[src/rtl/alu_result_stage_if.sv]
// Upstream capture handshake and downstream writeback beat channel of the ALU result stage.
interface alu_result_stage_if;
  logic        in_valid;
  logic        in_ready;
  logic [4:0]  alu_op;
  logic [63:0] C;
  logic        res_valid;
  logic        res_ready;
  logic [31:0] res_data;
  logic [1:0]  res_dest;

  modport master (
    output in_valid, alu_op, C, res_ready,
    input  in_ready, res_valid, res_data, res_dest
  );

  modport slave (
    input  in_valid, alu_op, C, res_ready,
    output in_ready, res_valid, res_data, res_dest
  );
endinterface

[src/rtl/alu_result_stage.sv]
// ALU writeback stage: captures the 64-bit result into Z, derives flags and emits
// one GPR beat or two LO/HI beats over a valid/ready handshake.
module alu_result_stage (
  input  logic                  clock,
  input  logic                  clear,
  alu_result_stage_if.slave     bus,
  output logic [63:0]           z_q,
  output logic                  flag_zero,
  output logic                  flag_neg,
  output logic                  illegal_op
);

  typedef enum logic [1:0] {S_IDLE, S_ONE, S_LO, S_HI} state_e;
  typedef enum logic [1:0] {OP_SINGLE, OP_DOUBLE, OP_ILLEGAL} op_class_e;

  state_e    state_q, state_d;
  op_class_e op_class;
  logic      is_mul;
  logic      accept;
  logic      flag_zero_q, flag_zero_d;
  logic      flag_neg_q, flag_neg_d;
  logic      illegal_q;
  logic [63:0] z_d;

  always_comb begin
    op_class = OP_ILLEGAL;
    case (bus.alu_op)
      5'b00001, 5'b00010, 5'b01000, 5'b00101,
      5'b00110, 5'b00111, 5'b00100: op_class = OP_SINGLE;
      5'b01001, 5'b00011:           op_class = OP_DOUBLE;
      default:                      op_class = OP_ILLEGAL;
    endcase
  end

  assign is_mul = (bus.alu_op == 5'b01001);

  // Only MUL flags look at the full 64 bits; DIV flags reflect the quotient alone.
  always_comb begin
    z_d         = bus.C;
    flag_zero_d = (bus.C[31:0] == 32'd0);
    flag_neg_d  = bus.C[31];
    if (op_class == OP_ILLEGAL) begin
      z_d         = '0;
      flag_zero_d = 1'b1;
      flag_neg_d  = 1'b0;
    end else if (is_mul) begin
      flag_zero_d = (bus.C == 64'd0);
      flag_neg_d  = bus.C[63];
    end
  end

  // in_ready depends combinationally on res_ready so the last beat and a new capture share a cycle.
  always_comb begin
    bus.in_ready = (state_q == S_IDLE) ||
                   (((state_q == S_ONE) || (state_q == S_HI)) && bus.res_ready);
    accept       = bus.in_valid && bus.in_ready;
    state_d      = state_q;
    case (state_q)
      S_IDLE: if (accept) state_d = (op_class == OP_DOUBLE) ? S_LO : S_ONE;
      S_LO:   if (bus.res_ready) state_d = S_HI;
      S_ONE, S_HI: begin
        if (bus.res_ready) begin
          if (accept) state_d = (op_class == OP_DOUBLE) ? S_LO : S_ONE;
          else        state_d = S_IDLE;
        end
      end
      default: state_d = S_IDLE;
    endcase
  end

  always_comb begin
    bus.res_valid = (state_q != S_IDLE);
    bus.res_data  = '0;
    bus.res_dest  = 2'd0;
    case (state_q)
      S_ONE: bus.res_data = z_q[31:0];
      S_LO: begin
        bus.res_data = z_q[31:0];
        bus.res_dest = 2'd1;
      end
      S_HI: begin
        bus.res_data = z_q[63:32];
        bus.res_dest = 2'd2;
      end
      default: ;
    endcase
  end

  always_ff @(posedge clock) begin
    if (clear) begin
      state_q     <= S_IDLE;
      z_q         <= '0;
      flag_zero_q <= 1'b0;
      flag_neg_q  <= 1'b0;
      illegal_q   <= 1'b0;
    end else begin
      state_q <= state_d;
      if (accept) begin
        z_q         <= z_d;
        flag_zero_q <= flag_zero_d;
        flag_neg_q  <= flag_neg_d;
        if (op_class == OP_ILLEGAL) illegal_q <= 1'b1;
      end
    end
  end

  assign flag_zero  = flag_zero_q;
  assign flag_neg   = flag_neg_q;
  assign illegal_op = illegal_q;

endmodule

[src/flat_wrapper.sv]
// flat-port wrapper written by rule: the top's interface ports become plain ports
module alu_result_stage_flat 
  (clock, clear, z_q, flag_zero, flag_neg, illegal_op, bus_in_valid, bus_alu_op, bus_C, bus_res_ready, bus_in_ready, bus_res_valid, bus_res_data, bus_res_dest);
  alu_result_stage_if bus_i ();
  input  logic clock;
  input  logic clear;
  output logic [63:0] z_q;
  output logic flag_zero;
  output logic flag_neg;
  output logic illegal_op;
  input wire logic [$bits(bus_i.in_valid)-1:0] bus_in_valid;
  input wire logic [$bits(bus_i.alu_op)-1:0] bus_alu_op;
  input wire logic [$bits(bus_i.C)-1:0] bus_C;
  input wire logic [$bits(bus_i.res_ready)-1:0] bus_res_ready;
  output wire logic [$bits(bus_i.in_ready)-1:0] bus_in_ready;
  output wire logic [$bits(bus_i.res_valid)-1:0] bus_res_valid;
  output wire logic [$bits(bus_i.res_data)-1:0] bus_res_data;
  output wire logic [$bits(bus_i.res_dest)-1:0] bus_res_dest;
  assign bus_i.in_valid = bus_in_valid;
  assign bus_i.alu_op = bus_alu_op;
  assign bus_i.C = bus_C;
  assign bus_i.res_ready = bus_res_ready;
  assign bus_in_ready = bus_i.in_ready;
  assign bus_res_valid = bus_i.res_valid;
  assign bus_res_data = bus_i.res_data;
  assign bus_res_dest = bus_i.res_dest;
  alu_result_stage u_core (.clock(clock), .clear(clear), .bus(bus_i), .z_q(z_q), .flag_zero(flag_zero), .flag_neg(flag_neg), .illegal_op(illegal_op));
endmodule
[config.mk]
export PLATFORM = ihp-sg13g2
export DESIGN_NAME = alu_result_stage_flat
export DESIGN_NICKNAME = d
export VERILOG_FILES = /design/src/rtl/alu_result_stage_if.sv /design/src/rtl/alu_result_stage.sv /design/src/flat_wrapper.sv
export SDC_FILE = /design/constraint.sdc
export NUM_CORES = 1
export LEC_CHECK = 0
export BUFFER_PORTS_ARGS = -buffer_cell sg13g2_buf_4
export CAP_MARGIN = 20
export CELL_PAD_IN_SITES_DETAIL_PLACEMENT = 2
export CELL_PAD_IN_SITES_GLOBAL_PLACEMENT = 2
export CORE_ASPECT_RATIO = 0.6
export CORE_MARGIN = 24
export CORE_UTILIZATION = 33
export CTS_CLUSTER_SIZE = 4
export DETAILED_ROUTE_END_ITERATION = 8
export GPL_TIMING_DRIVEN = 0
export MAX_ROUTING_LAYER = Metal4
export PLACE_DENSITY = 0.95
export SYNTH_ARGS = -nofsm -noshare
export SYNTH_HDL_FRONTEND = slang
export SYNTH_SLANG_ARGS = --single-unit
[constraint.sdc]
create_clock -name clock -period 2.6 [get_ports clock]
set_input_delay 0.26 -clock clock [delete_from_list [all_inputs] [get_ports clock]]
set_output_delay 0.26 -clock clock [all_outputs]
set_load 0.01 [all_outputs]
; ---- Word level (Yosys, flattened, before mapping)
; Memory sizes are Yosys's and may differ from the RTL's.
; Index checks and enable logic that the tools add are counted.
[totals]
register_bits = 69
latchBits = 0
mem_bits_rw = 0
romBits = 32
in_bits = 73
out_inout_bits = 103
n_memories = 1
[classes]
n_addsub = 0
mul = 0
div_mod_pow = 0
magnitude_cmp = 0
eq_ne = 9
shift = 0
mux = 14
n_bitwise = 0
n_reduce_logical = 12
[memory_table]
columns = memory, depth, word_bits, read_ports, rd_ports_with_merged_regs, wr, line_no
row1 = (no name shown), 16, 2, 1, 0, 0, alu_result_stage.sv:27  ; case (bus.alu_op)
[op_table]
columns = operator, n
row1 = $logic_not A64 Y1, 1
row2 = $mux W64, 1
row3 = $pmux W32 S2, 1
row4 = $logic_not A32 Y1, 1
row5 = $mux W2, 6
row6 = $eq A2 B2 Y1 const B, 3
row7 = $pmux W2 S3, 1
row8 = $eq A5 B4 Y1 const B, 1
row9 = $eq A2 B1 Y1 const B, 2
row10 = $mux W1, 4
row11 = $ne A2 B2 Y1 const B, 2
row12 = $pmux W2 S2, 1
row13 = $reduce_or A2 Y1, 2
row14 = $reduce_and A3 Y1, 1
row15 = $logic_and A1 B1 Y1, 2
row16 = $logic_not A2 Y1, 1
row17 = $logic_or A1 B1 Y1, 2
row18 = $ne A2 B1 Y1 const B, 1
row19 = $reduce_and A2 Y1, 1
row20 = $reduce_bool A2 Y1, 1

; ---- Longest topological paths before layout
; Gate-level depths: netlist of run 1.
[depth]
depth_word = 8
mapped_depth = 9

; ---- Worst setup path before layout of run 1
; Ideal clock, no wire load.
[synth_path]
path_kind = register to output
start = register u_core.state_q[0]
end = output bus_res_data[16]
arrival_ns = 0.788
path_slack_ns = 1.552
stages_incl_launch_ff = 6
cell_sequence = dfrbpq_1 -> buf_4 -> buf_1 -> mux2_1 -> a22oi_1 -> inv_1
[synth_via]
elab_chain_len = 3
elab_cells_between_ends = 5
[synth_lines]
columns = element, line_no
row1 = start: declaration, alu_result_stage.sv:16  ; state_e state_q, state_d;
row2 = start signal: assignment, alu_result_stage.sv:97  ; state_q <= state_d;
row3 = $eq A2 B2 Y1 or $eq A2 B1 Y1 (tied branches), alu_result_stage.sv:75  ; case (state_q)
row4 = $reduce_or A2 Y1 (no line), -
row5 = $pmux W32 S2 (*), alu_result_stage.sv:75
row6 = end: declaration, flat_wrapper.sv:17  ; output wire logic [$bits(bus_i.res_data)-1:0] bus_res_data;
; Every way passes the cells marked *; elsewhere a longest branch is shown, timed or not.

; ---- Worst setup path after layout of run 1
[layout_path]
start = register u_core.state_q[0]
end = output bus_res_data[25]
; The elaborated chain is that of the path after synthesis.

==> results of run 1 <==
==> cells by family after synthesis <==
| family | Yosys count | synth area share [%] |
|---|---|---|
| and+or+nand+nor | 175 | 21.1 |
| buffers and inverters | 80 | 10.3 |
| AOI/OAI and AO/OA | 105 | 14.3 |
| DFF | 69 | 47.2 |
| xor gates and xnor gates | 1 | 0.203 |
| other | 1 | 0.101 |
| muxes | 27 | 6.85 |
==> flip-flops by register name, summed over array words and instances (netlist names) <==
register and flops:
u_core.flag_zero 1, u_core.state_q 2, u_core.illegal_op 1, u_core.z_q 64
u_core.flag_neg 1
==> metal layers <==
metal	track usage (%)	vias up
Metal5	-	-
Metal4	0.377	0
Metal3	18.8	154
Metal2	28.9	2469
Metal1	-	2197
==> worst register-to-register path: stages (launching register included) <==
cell	delay, ps
dfrbpq_1	180
buf_4	120
or2_1	90
buf_2	100
nand2_1	120
nand2_2	110
buf_8	100
buf_1	260
buf_8	160
buf_1	180
nand2_1	110
a21oi_1	110
==> cell type report <==
cell class | instances | area (µm²) | share of cell area (%)
plain buffers | 44 | 539 | 4.79
tie cells | 69 | 501 | 4.45
repair buffers | 211 | 2790 | 24.8
flip-flops and latches | 69 | 3380 | 30.0
clock inverters | 11 | 59.9 | 0.532
clock buffers | 17 | 749 | 6.66
multi-input cells | 308 | 3030 | 27.0
inverters | 36 | 196 | 1.74
==> report_power, final <==
| part | total (mW) | switching [mW] | internal (mW) |
|---|---|---|---|
| registers | 1.50 | 0.0237 | 1.48 |
| logic | 0.403 | 0.220 | 0.184 |
| clock network | 1.37 | 0.436 | 0.934 |
==> cell usage in the layout (no fill, tap or decap) <==
| master | n |
|---|---|
| and2_1 | 3 |
| a21oi_2 | 1 |
| nand2_2 | 1 |
| or4_1 | 1 |
| buf_4 | 176 |
| o21ai_1 | 3 |
| mux2_1 | 27 |
| nor3_1 | 3 |
| nand4_1 | 4 |
| dfrbpq_1 | 69 |
| xnor2_1 | 1 |
| nor2_1 | 3 |
| a22oi_1 | 32 |
| tiehi | 69 |
| a221oi_1 | 1 |
| and3_1 | 1 |
| or2_1 | 3 |
| inv_1 | 47 |
| buf_2 | 14 |
| nor2b_1 | 3 |
| buf_1 | 54 |
| a21oi_1 | 68 |
| buf_16 | 16 |
| nand3_1 | 64 |
| buf_8 | 12 |
| nand2b_1 | 4 |
| nor4_1 | 17 |
| nand2_1 | 68 |
==> worst max path at each step <==
stage / cells after the start / endpoint
5_1_grt: 9 / bus_res_data[22]
4_1_cts: 9 / bus_res_data[22]
3_5_place_dp: 9 / bus_res_data[25]
3_3_place_gp: 7 / bus_res_data[25]
6_report: 9 / bus_res_data[25]
2_1_floorplan: 5 / bus_res_data[16]
==> through the flow <==
| step | area, µm² | hold WS (ps) | instances | setup WS, ps |
|---|---|---|---|---|
| floorplan | 7650 | 298 | 526 | 1550 |
| global placement | 10200 | 291 | 700 | 1260 |
| detailed placement | 10400 | 295 | 737 | 908 |
| CTS | 11300 | 132 | 765 | 411 |
| global route | 11300 | 115 | 765 | 323 |
| finish | 11300 | 146 | 765 | 442 |
==> results.cfg, run 1 <==
[setup_path]
slowest_delay_ps = 240
critPathRequiredTime_ps = 2340
path_class = reg -> out
arrival_ps = 1900
worst-r2r-cell-count = 11
path_cells = buf_4, nor2b_1, buf_2, buf_1, buf_1, buf_1, a22oi_1, inv_1, buf_4
worstSetupStartpointType = register
worstReg2RegStart = u_core.state_q[0]
rrSetupSlack_ps = 830
worstPathMaxFanout = 8
critPathCaptureType = output pin
crit_buf_inv = 7
cpMostUsedCell = buf_1
crit_path_top_delay_cell = buf_1
timing.rr.end = u_core.z_q[21]
critPathTopFamily = buffers and inverters
crit_start = u_core.state_q[0]

[job]
drv_cap = 0

[final_layout]
layout-drive-gt1-share_pct = 28.8
antenna-diode-count = 0
nets = 829
syn2layout_area_growth_pct = 57.3
post-route-util_pct = 54.0
nFillCells = 1318

[timing]
drv_fanout = 1
slew_violations = 0
setup_tns_ps = 0
finalHoldViolations = 0
period_share_pct = 83.0
fin_crit_ps = 2160
worstMarginPinSlew_ps = 404
clock.fmax_mhz = 463
finalSetupViolations = 0
clock_skew_ps = 9.74
rsz0062_at_grt = false
relSlewSlack_pct = 83.9

[detailed_routing]
top_layer_used = Metal4
viasPerCell = 6.30
wl_metal3_um = 15300
remaining_drc_errors = 0
ant_nets = 0
drt_iter0_markers = 386
wl_metal4_um = 1120
num_vias = 4820
drt-metal2-wl_um = 17500
routed_wl_um = 33900
wl_per_cell_um = 44.3
drt-pass1-iter-count = 4

[die]
initial_core_util_pct = 34.3
dieArea_um2 = 38600
die_h_um = 162
coreArea_um2 = 20800
die_w_um = 238
num_rows = 29
tapCellCount = 0
io_pins = 176

[synth]
synthCells = 458
yosys_warnings = 1
syn_area_per_cell_um2 = 15.6
synth_top_area_cell = dfrbpq_1
synthDistinctLibCells = 27
yosys_most_used_dff = dfrbpq_1
ys_seq_elements = 69
yosys-top-cells-count = dfrbpq_1, a21oi_1, nand2_1
synth_top_area_share_pct = 47.2
synthesis.area_um2 = 7160
yosysMostFrequentCell = dfrbpq_1
ys_seq_area_share_pct = 47.2
synth_area_leaders = dfrbpq_1, a21oi_1, nand3_1, nand2_1, mux2_1

[clock_network]
path_clk_slew_ps = 30
numCtsBuffers = 17
numClockSinks = 69
post-cts-setup-buffer-count = 0
htree_levels = 4
insertion_delay_ps = 310
cts_resized = 0
cts_root_buf = buf_8
cts_tree = done
cts_buffer_depth = 2
ctsHoldBuffers = 0

[outcome]
violations = max-fanout violations
status = finished, violations left

[min_path]
holdPathEnd = u_core.z_q[34]
hp-class = in -> reg
whs_path_depth = 3
hp-start = bus_C[34]

[power]
leakage_nw = 673
power_mw = 3.28
vdd_drop_max_mv = 7.11
p_per_area_nw_per_um2 = 291

[placed_design]
port_buffers = 174
hpwl_um = 25000
finalWeightedCongestion = 0.740

[global_route]
grt_use_total_pct = 16.3
gr-total-overflow = 0
grt_max_degree = 17
grt_pass1_wl_um = 48600
grt_pass1_vias = 5250
antenna_found_initial = 0
(Power assumes the default switching activity.)
==> run 2: changes to the inputs <==
- CORE_UTILIZATION: 33 -> 28
- PLACE_DENSITY: 0.95 -> 0.88
- clock period: 2.6 -> 1.8 ns (I/O delays scaled with it)
==> results.cfg, run 2 (synthesis results as in run 1) <==
[setup_path]
slowest_delay_ps = 170
arrival_ps = 1480
path_cells = buf_4, nor2b_1, buf_2, buf_2, buf_1, buf_2, a22oi_1, inv_1, buf_4
critPathRequiredTime_ps = 1620
critPathCaptureType = output pin
worst-r2r-cell-count = 11
worstSetupStartpointType = register
crit_path_top_delay_cell = dfrbpq_1
cpMostUsedCell = buf_2
worstPathMaxFanout = 8
rrSetupSlack_ps = 150
path_class = reg -> out

[clock_network]
cts_root_buf = buf_8
htree_levels = 4
numCtsBuffers = 17
numClockSinks = 69
insertion_delay_ps = 300
cts_buffer_depth = 2
cts_tree = done
path_clk_slew_ps = 30
ctsHoldBuffers = 0

[power]
p_per_area_nw_per_um2 = 416
vdd_drop_max_mv = 8.65
leakage_nw = 925
power_mw = 4.68

[die]
io_pins = 176
coreArea_um2 = 24900
die_h_um = 172
num_rows = 32
die_w_um = 254
dieArea_um2 = 43700
initial_core_util_pct = 28.7
tapCellCount = 0

[global_route]
grt_pass1_wl_um = 43500
grt_max_degree = 17
grt_use_total_pct = 12.9
gr-total-overflow = 0
grt_pass1_vias = 4931
antenna_found_initial = 0

[min_path]
hp-class = in -> reg
whs_path_depth = 3

[placed_design]
place_ws_ps = 153
finalWeightedCongestion = 0.716
port_buffers = 174
hpwl_um = 25100

[detailed_routing]
ant_nets = 0
remaining_drc_errors = 0
drt-pass1-iter-count = 4
num_vias = 4385
drt_iter0_markers = 237
routed_wl_um = 30000
viasPerCell = 5.73
wl_per_cell_um = 39.2

[timing]
clock.fmax_mhz = 602
relSlewSlack_pct = 86.1
worstMarginPinSlew_ps = 350
clock_skew_ps = 6.51
finalSetupViolations = 0
drv_fanout = 1
rsz0062_at_grt = false
slew_violations = 0
setup_tns_ps = 0
period_share_pct = 92.3
finalHoldViolations = 0
fin_crit_ps = 1660
worst_slack_ps = 139

[final_layout]
reg.largest.list = u_core.z_q: 64 flops, u_core.state_q: 2 flops
final_common_cell = buf_4
final_cell_mix = buf_4, dfrbpq_1, tiehi
multiInputGateArea_um2 = 3030
nFillCells = 1639
post-route-util_pct = 45.2
largest_register_ff_count = 64
antenna-diode-count = 0
layout-drive-gt1-share_pct = 29.4
top_register = u_core.z_q
seq_area_um2 = 3380
nets = 829
syn2layout_area_growth_pct = 57.4

[outcome]
status = finished, violations left
violations = max-fanout violations

[job]
drv_cap = 0
-- run 2: cell count changes in the layout (fill, tap and decap cells not counted) --
cell | before | now
buf_2 | 14 | 19
buf_1 | 54 | 49
-- run 2: metrics by stage --
stage | instance area [µm²] | hold WS (ps) | cells
6_report | 11300 | 66.4 | 765
5_1_grt | 11300 | 36.6 | 765
4_1_cts | 11300 | 41.0 | 765
3_5_place_dp | 10400 | 310 | 737
3_3_place_gp | 10200 | 287 | 700
2_1_floorplan | 7650 | 294 | 526
-- run 2: what timing repair did --
action | in CTS | in global routing
gates resized for setup | 1 | 4
endpoints found under the setup margin | 8 | 15
setup buffers | 0 | 0
hold endpoints to repair | 0 | 0
-- run 2: critical path, delay by kind of cell, from the launching register on --
family / cells / cell delay [ps]
buffers and inverters: 7 / 800
flip-flops: 1 / 170
AO/OA/AOI/OAI: 1 / 110
AND/OR/NAND/NOR: 1 / 100
-- run 2: worst paths after layout --
check / start / end
min: bus_C[53] / u_core.z_q[53]
min reg2reg: u_core.z_q[57] / u_core.z_q[57]
max reg2reg: u_core.state_q[0] / u_core.z_q[25]
max: u_core.state_q[0] / bus_res_data[25]
-- run 2: area by class of cell --
cell class,count,share of cell area (%)
Sequential cell,69,30.0
Multi-Input combinational cell,308,26.9
Timing Repair Buffer,211,24.9
Clock buffer,17,6.65
Buffer,44,4.78
Tie cell,69,4.45
Inverter,36,1.74
Clock inverter,11,0.532
-- run 2: report_power, final --
| part | total [mW] | switching (mW) | internal, mW |
|---|---|---|---|
| logic | 0.562 | 0.295 | 0.266 |
| registers | 2.17 | 0.0302 | 2.14 |
| clock network | 1.95 | 0.604 | 1.35 |
-- run 2: layer usage --
metal   up-vias  wire (µm)  track usage, %
Metal4        0        362               0
Metal2     2123      15900            22.9
Metal1     2201          -               -
Metal3       61      13700            15.1
Metal5        -          0               -
==> run 3: changes to the inputs <==
- CTS_BUF_LIST: not set -> sg13g2_buf_2
- RECOVER_POWER: not set -> 50
==> results.cfg, run 3 (synthesis results as in run 1) <==
[setup_path]
rrSetupSlack_ps = 70
path_class = reg -> reg
crit_path_top_delay_cell = buf_1
critPathCaptureType = register
path_cells = buf_4, or2_1, buf_2, a21oi_2, buf_8, buf_1, buf_8, buf_1, nand3_1, a21oi_1
crit_start = u_core.state_q[0]
worstPathMaxFanout = 8
worstSetupStartpointType = register
slowest_delay_ps = 290
arrival_ps = 1950
worstReg2RegStart = u_core.state_q[0]
critPathRequiredTime_ps = 2020
worstSetupEndpoint = u_core.z_q[21]
timing.rr.end = u_core.z_q[21]
worst-r2r-cell-count = 10

[die]
dieArea_um2 = 43700
tapCellCount = 0
die_w_um = 254
io_pins = 176
die_h_um = 172
initial_core_util_pct = 28.7
num_rows = 32
coreArea_um2 = 24900

[power]
p_per_area_nw_per_um2 = 301
vdd_drop_max_mv = 11.7
power_mw = 3.38
leakage_nw = 913

[global_route]
grt_use_total_pct = 12.8
grt_pass1_vias = 5051
grt_pass1_wl_um = 43600
gr-total-overflow = 0
antenna_found_initial = 0
grt_max_degree = 17

[final_layout]
reg.largest.list = u_core.z_q: 64 flops, u_core.state_q: 2 flops
largest_register_ff_count = 64
layout-drive-gt1-share_pct = 19.4
final_cell_mix = buf_4, buf_1, dfrbpq_1, tiehi
syn2layout_area_growth_pct = 57.3
final_cell_area_um2 = 11300
top_register = u_core.z_q
nFillCells = 1650
final_cells = 823
final_common_cell = buf_4
seq_area_um2 = 3380
antenna-diode-count = 0
post-route-util_pct = 45.2
multiInputGateArea_um2 = 3040
nets = 887

[clock_network]
insertion_delay_ps = 350
cts_root_buf = buf_2
post-cts-setup-buffer-count = 0
cts_tree = done
cts_buffer_depth = 2
path_clk_slew_ps = 70
numCtsBuffers = 17
htree_levels = 4
numClockSinks = 69

[timing]
whs_ps = 45.4
clock_skew_ps = 9.56
setup_tns_ps = 0
clock.fmax_mhz = 577
relSlewSlack_pct = 83.5
slew_violations = 0
period_share_pct = 96.3
drv_fanout = 1
finalSetupViolations = 0
worst_slack_ps = 66.0
finalHoldViolations = 0
fin_crit_ps = 1730
worstMarginPinSlew_ps = 413

[placed_design]
placed_cell_area_um2 = 10400
placedCellCount = 737
finalWeightedCongestion = 0.716
port_buffers = 174
place_ws_ps = 153
hpwl_um = 25100

[detailed_routing]
viasPerCell = 5.66
num_vias = 4659
routed_wl_um = 31500
remaining_drc_errors = 0
drt-pass1-iter-count = 4
drt_iter0_markers = 244
wl_per_cell_um = 38.2
ant_nets = 0

[min_path]
hp-class = in -> reg

[outcome]
status = finished, violations left
violations = max-fanout violations

[job]
drv_cap = 0
-- run 3: changes by cell type in the layout (fill, tap and decap cells not counted), sizes merged --
| cell | delta |
|---|---|
| buf | -14 |
| dlygate4sd2 | +12 |
| dlygate4sd3 | +60 |
-- run 3: power by group --
| group | switching [mW] | internal (mW) | total [mW] |
|---|---|---|---|
| Sequential | 0.0277 | 2.12 | 2.14 |
| Combinational | 0.318 | 0.315 | 0.632 |
| Clock | 0.404 | 0.203 | 0.608 |
| Total | 0.750 | 2.63 | 3.38 |
-- run 3: layout make-up --
| class | instances | share of cell area (%) |
|---|---|---|
| multi-input combinational | 308 | 27.0 |
| clock inverter | 11 | 0.532 |
| sequential | 69 | 30.0 |
| tie | 69 | 4.45 |
| timing repair buffer | 271 | 30.2 |
| inverter | 36 | 1.74 |
| clock buffer | 17 | 1.37 |
| buffer | 42 | 4.71 |
-- run 3: worst max-delay path, delay by kind of cell (launching register included) --
kind	cells	cell delay (ps)
buffers and inverters	6	930
AND/OR/NAND/NOR	2	270
flip-flops	1	190
AO/OA/AOI/OAI	2	220
-- run 3: worst min-delay path by stage --
stage	from	endpoint	cells past startpoint
2_1_floorplan	bus_C[0]	u_core.z_q[0]	2
3_3_place_gp	u_core.flag_neg	u_core.flag_neg	2
3_5_place_dp	u_core.z_q[42]	u_core.z_q[42]	2
4_1_cts	bus_C[19]	u_core.z_q[19]	3
5_1_grt	bus_C[58]	u_core.z_q[58]	3
6_report	bus_C[58]	u_core.z_q[58]	3
-- run 3: repair_timing --
action,4_1_cts,5_1_grt
endpoints found under the hold margin,25,35
resized for setup,4,12
endpoints found under the setup margin,14,21
pin swaps,0,1
gates cloned,0,0
hold buffers,25,35
-- run 3: routing by layer --
metal	vias to the layer above	track usage [%]	wire, µm
Metal5	-	-	0
Metal4	0	0	704
Metal3	79	15.1	13900
Metal2	2274	22.7	16800
Metal1	2306	-	-
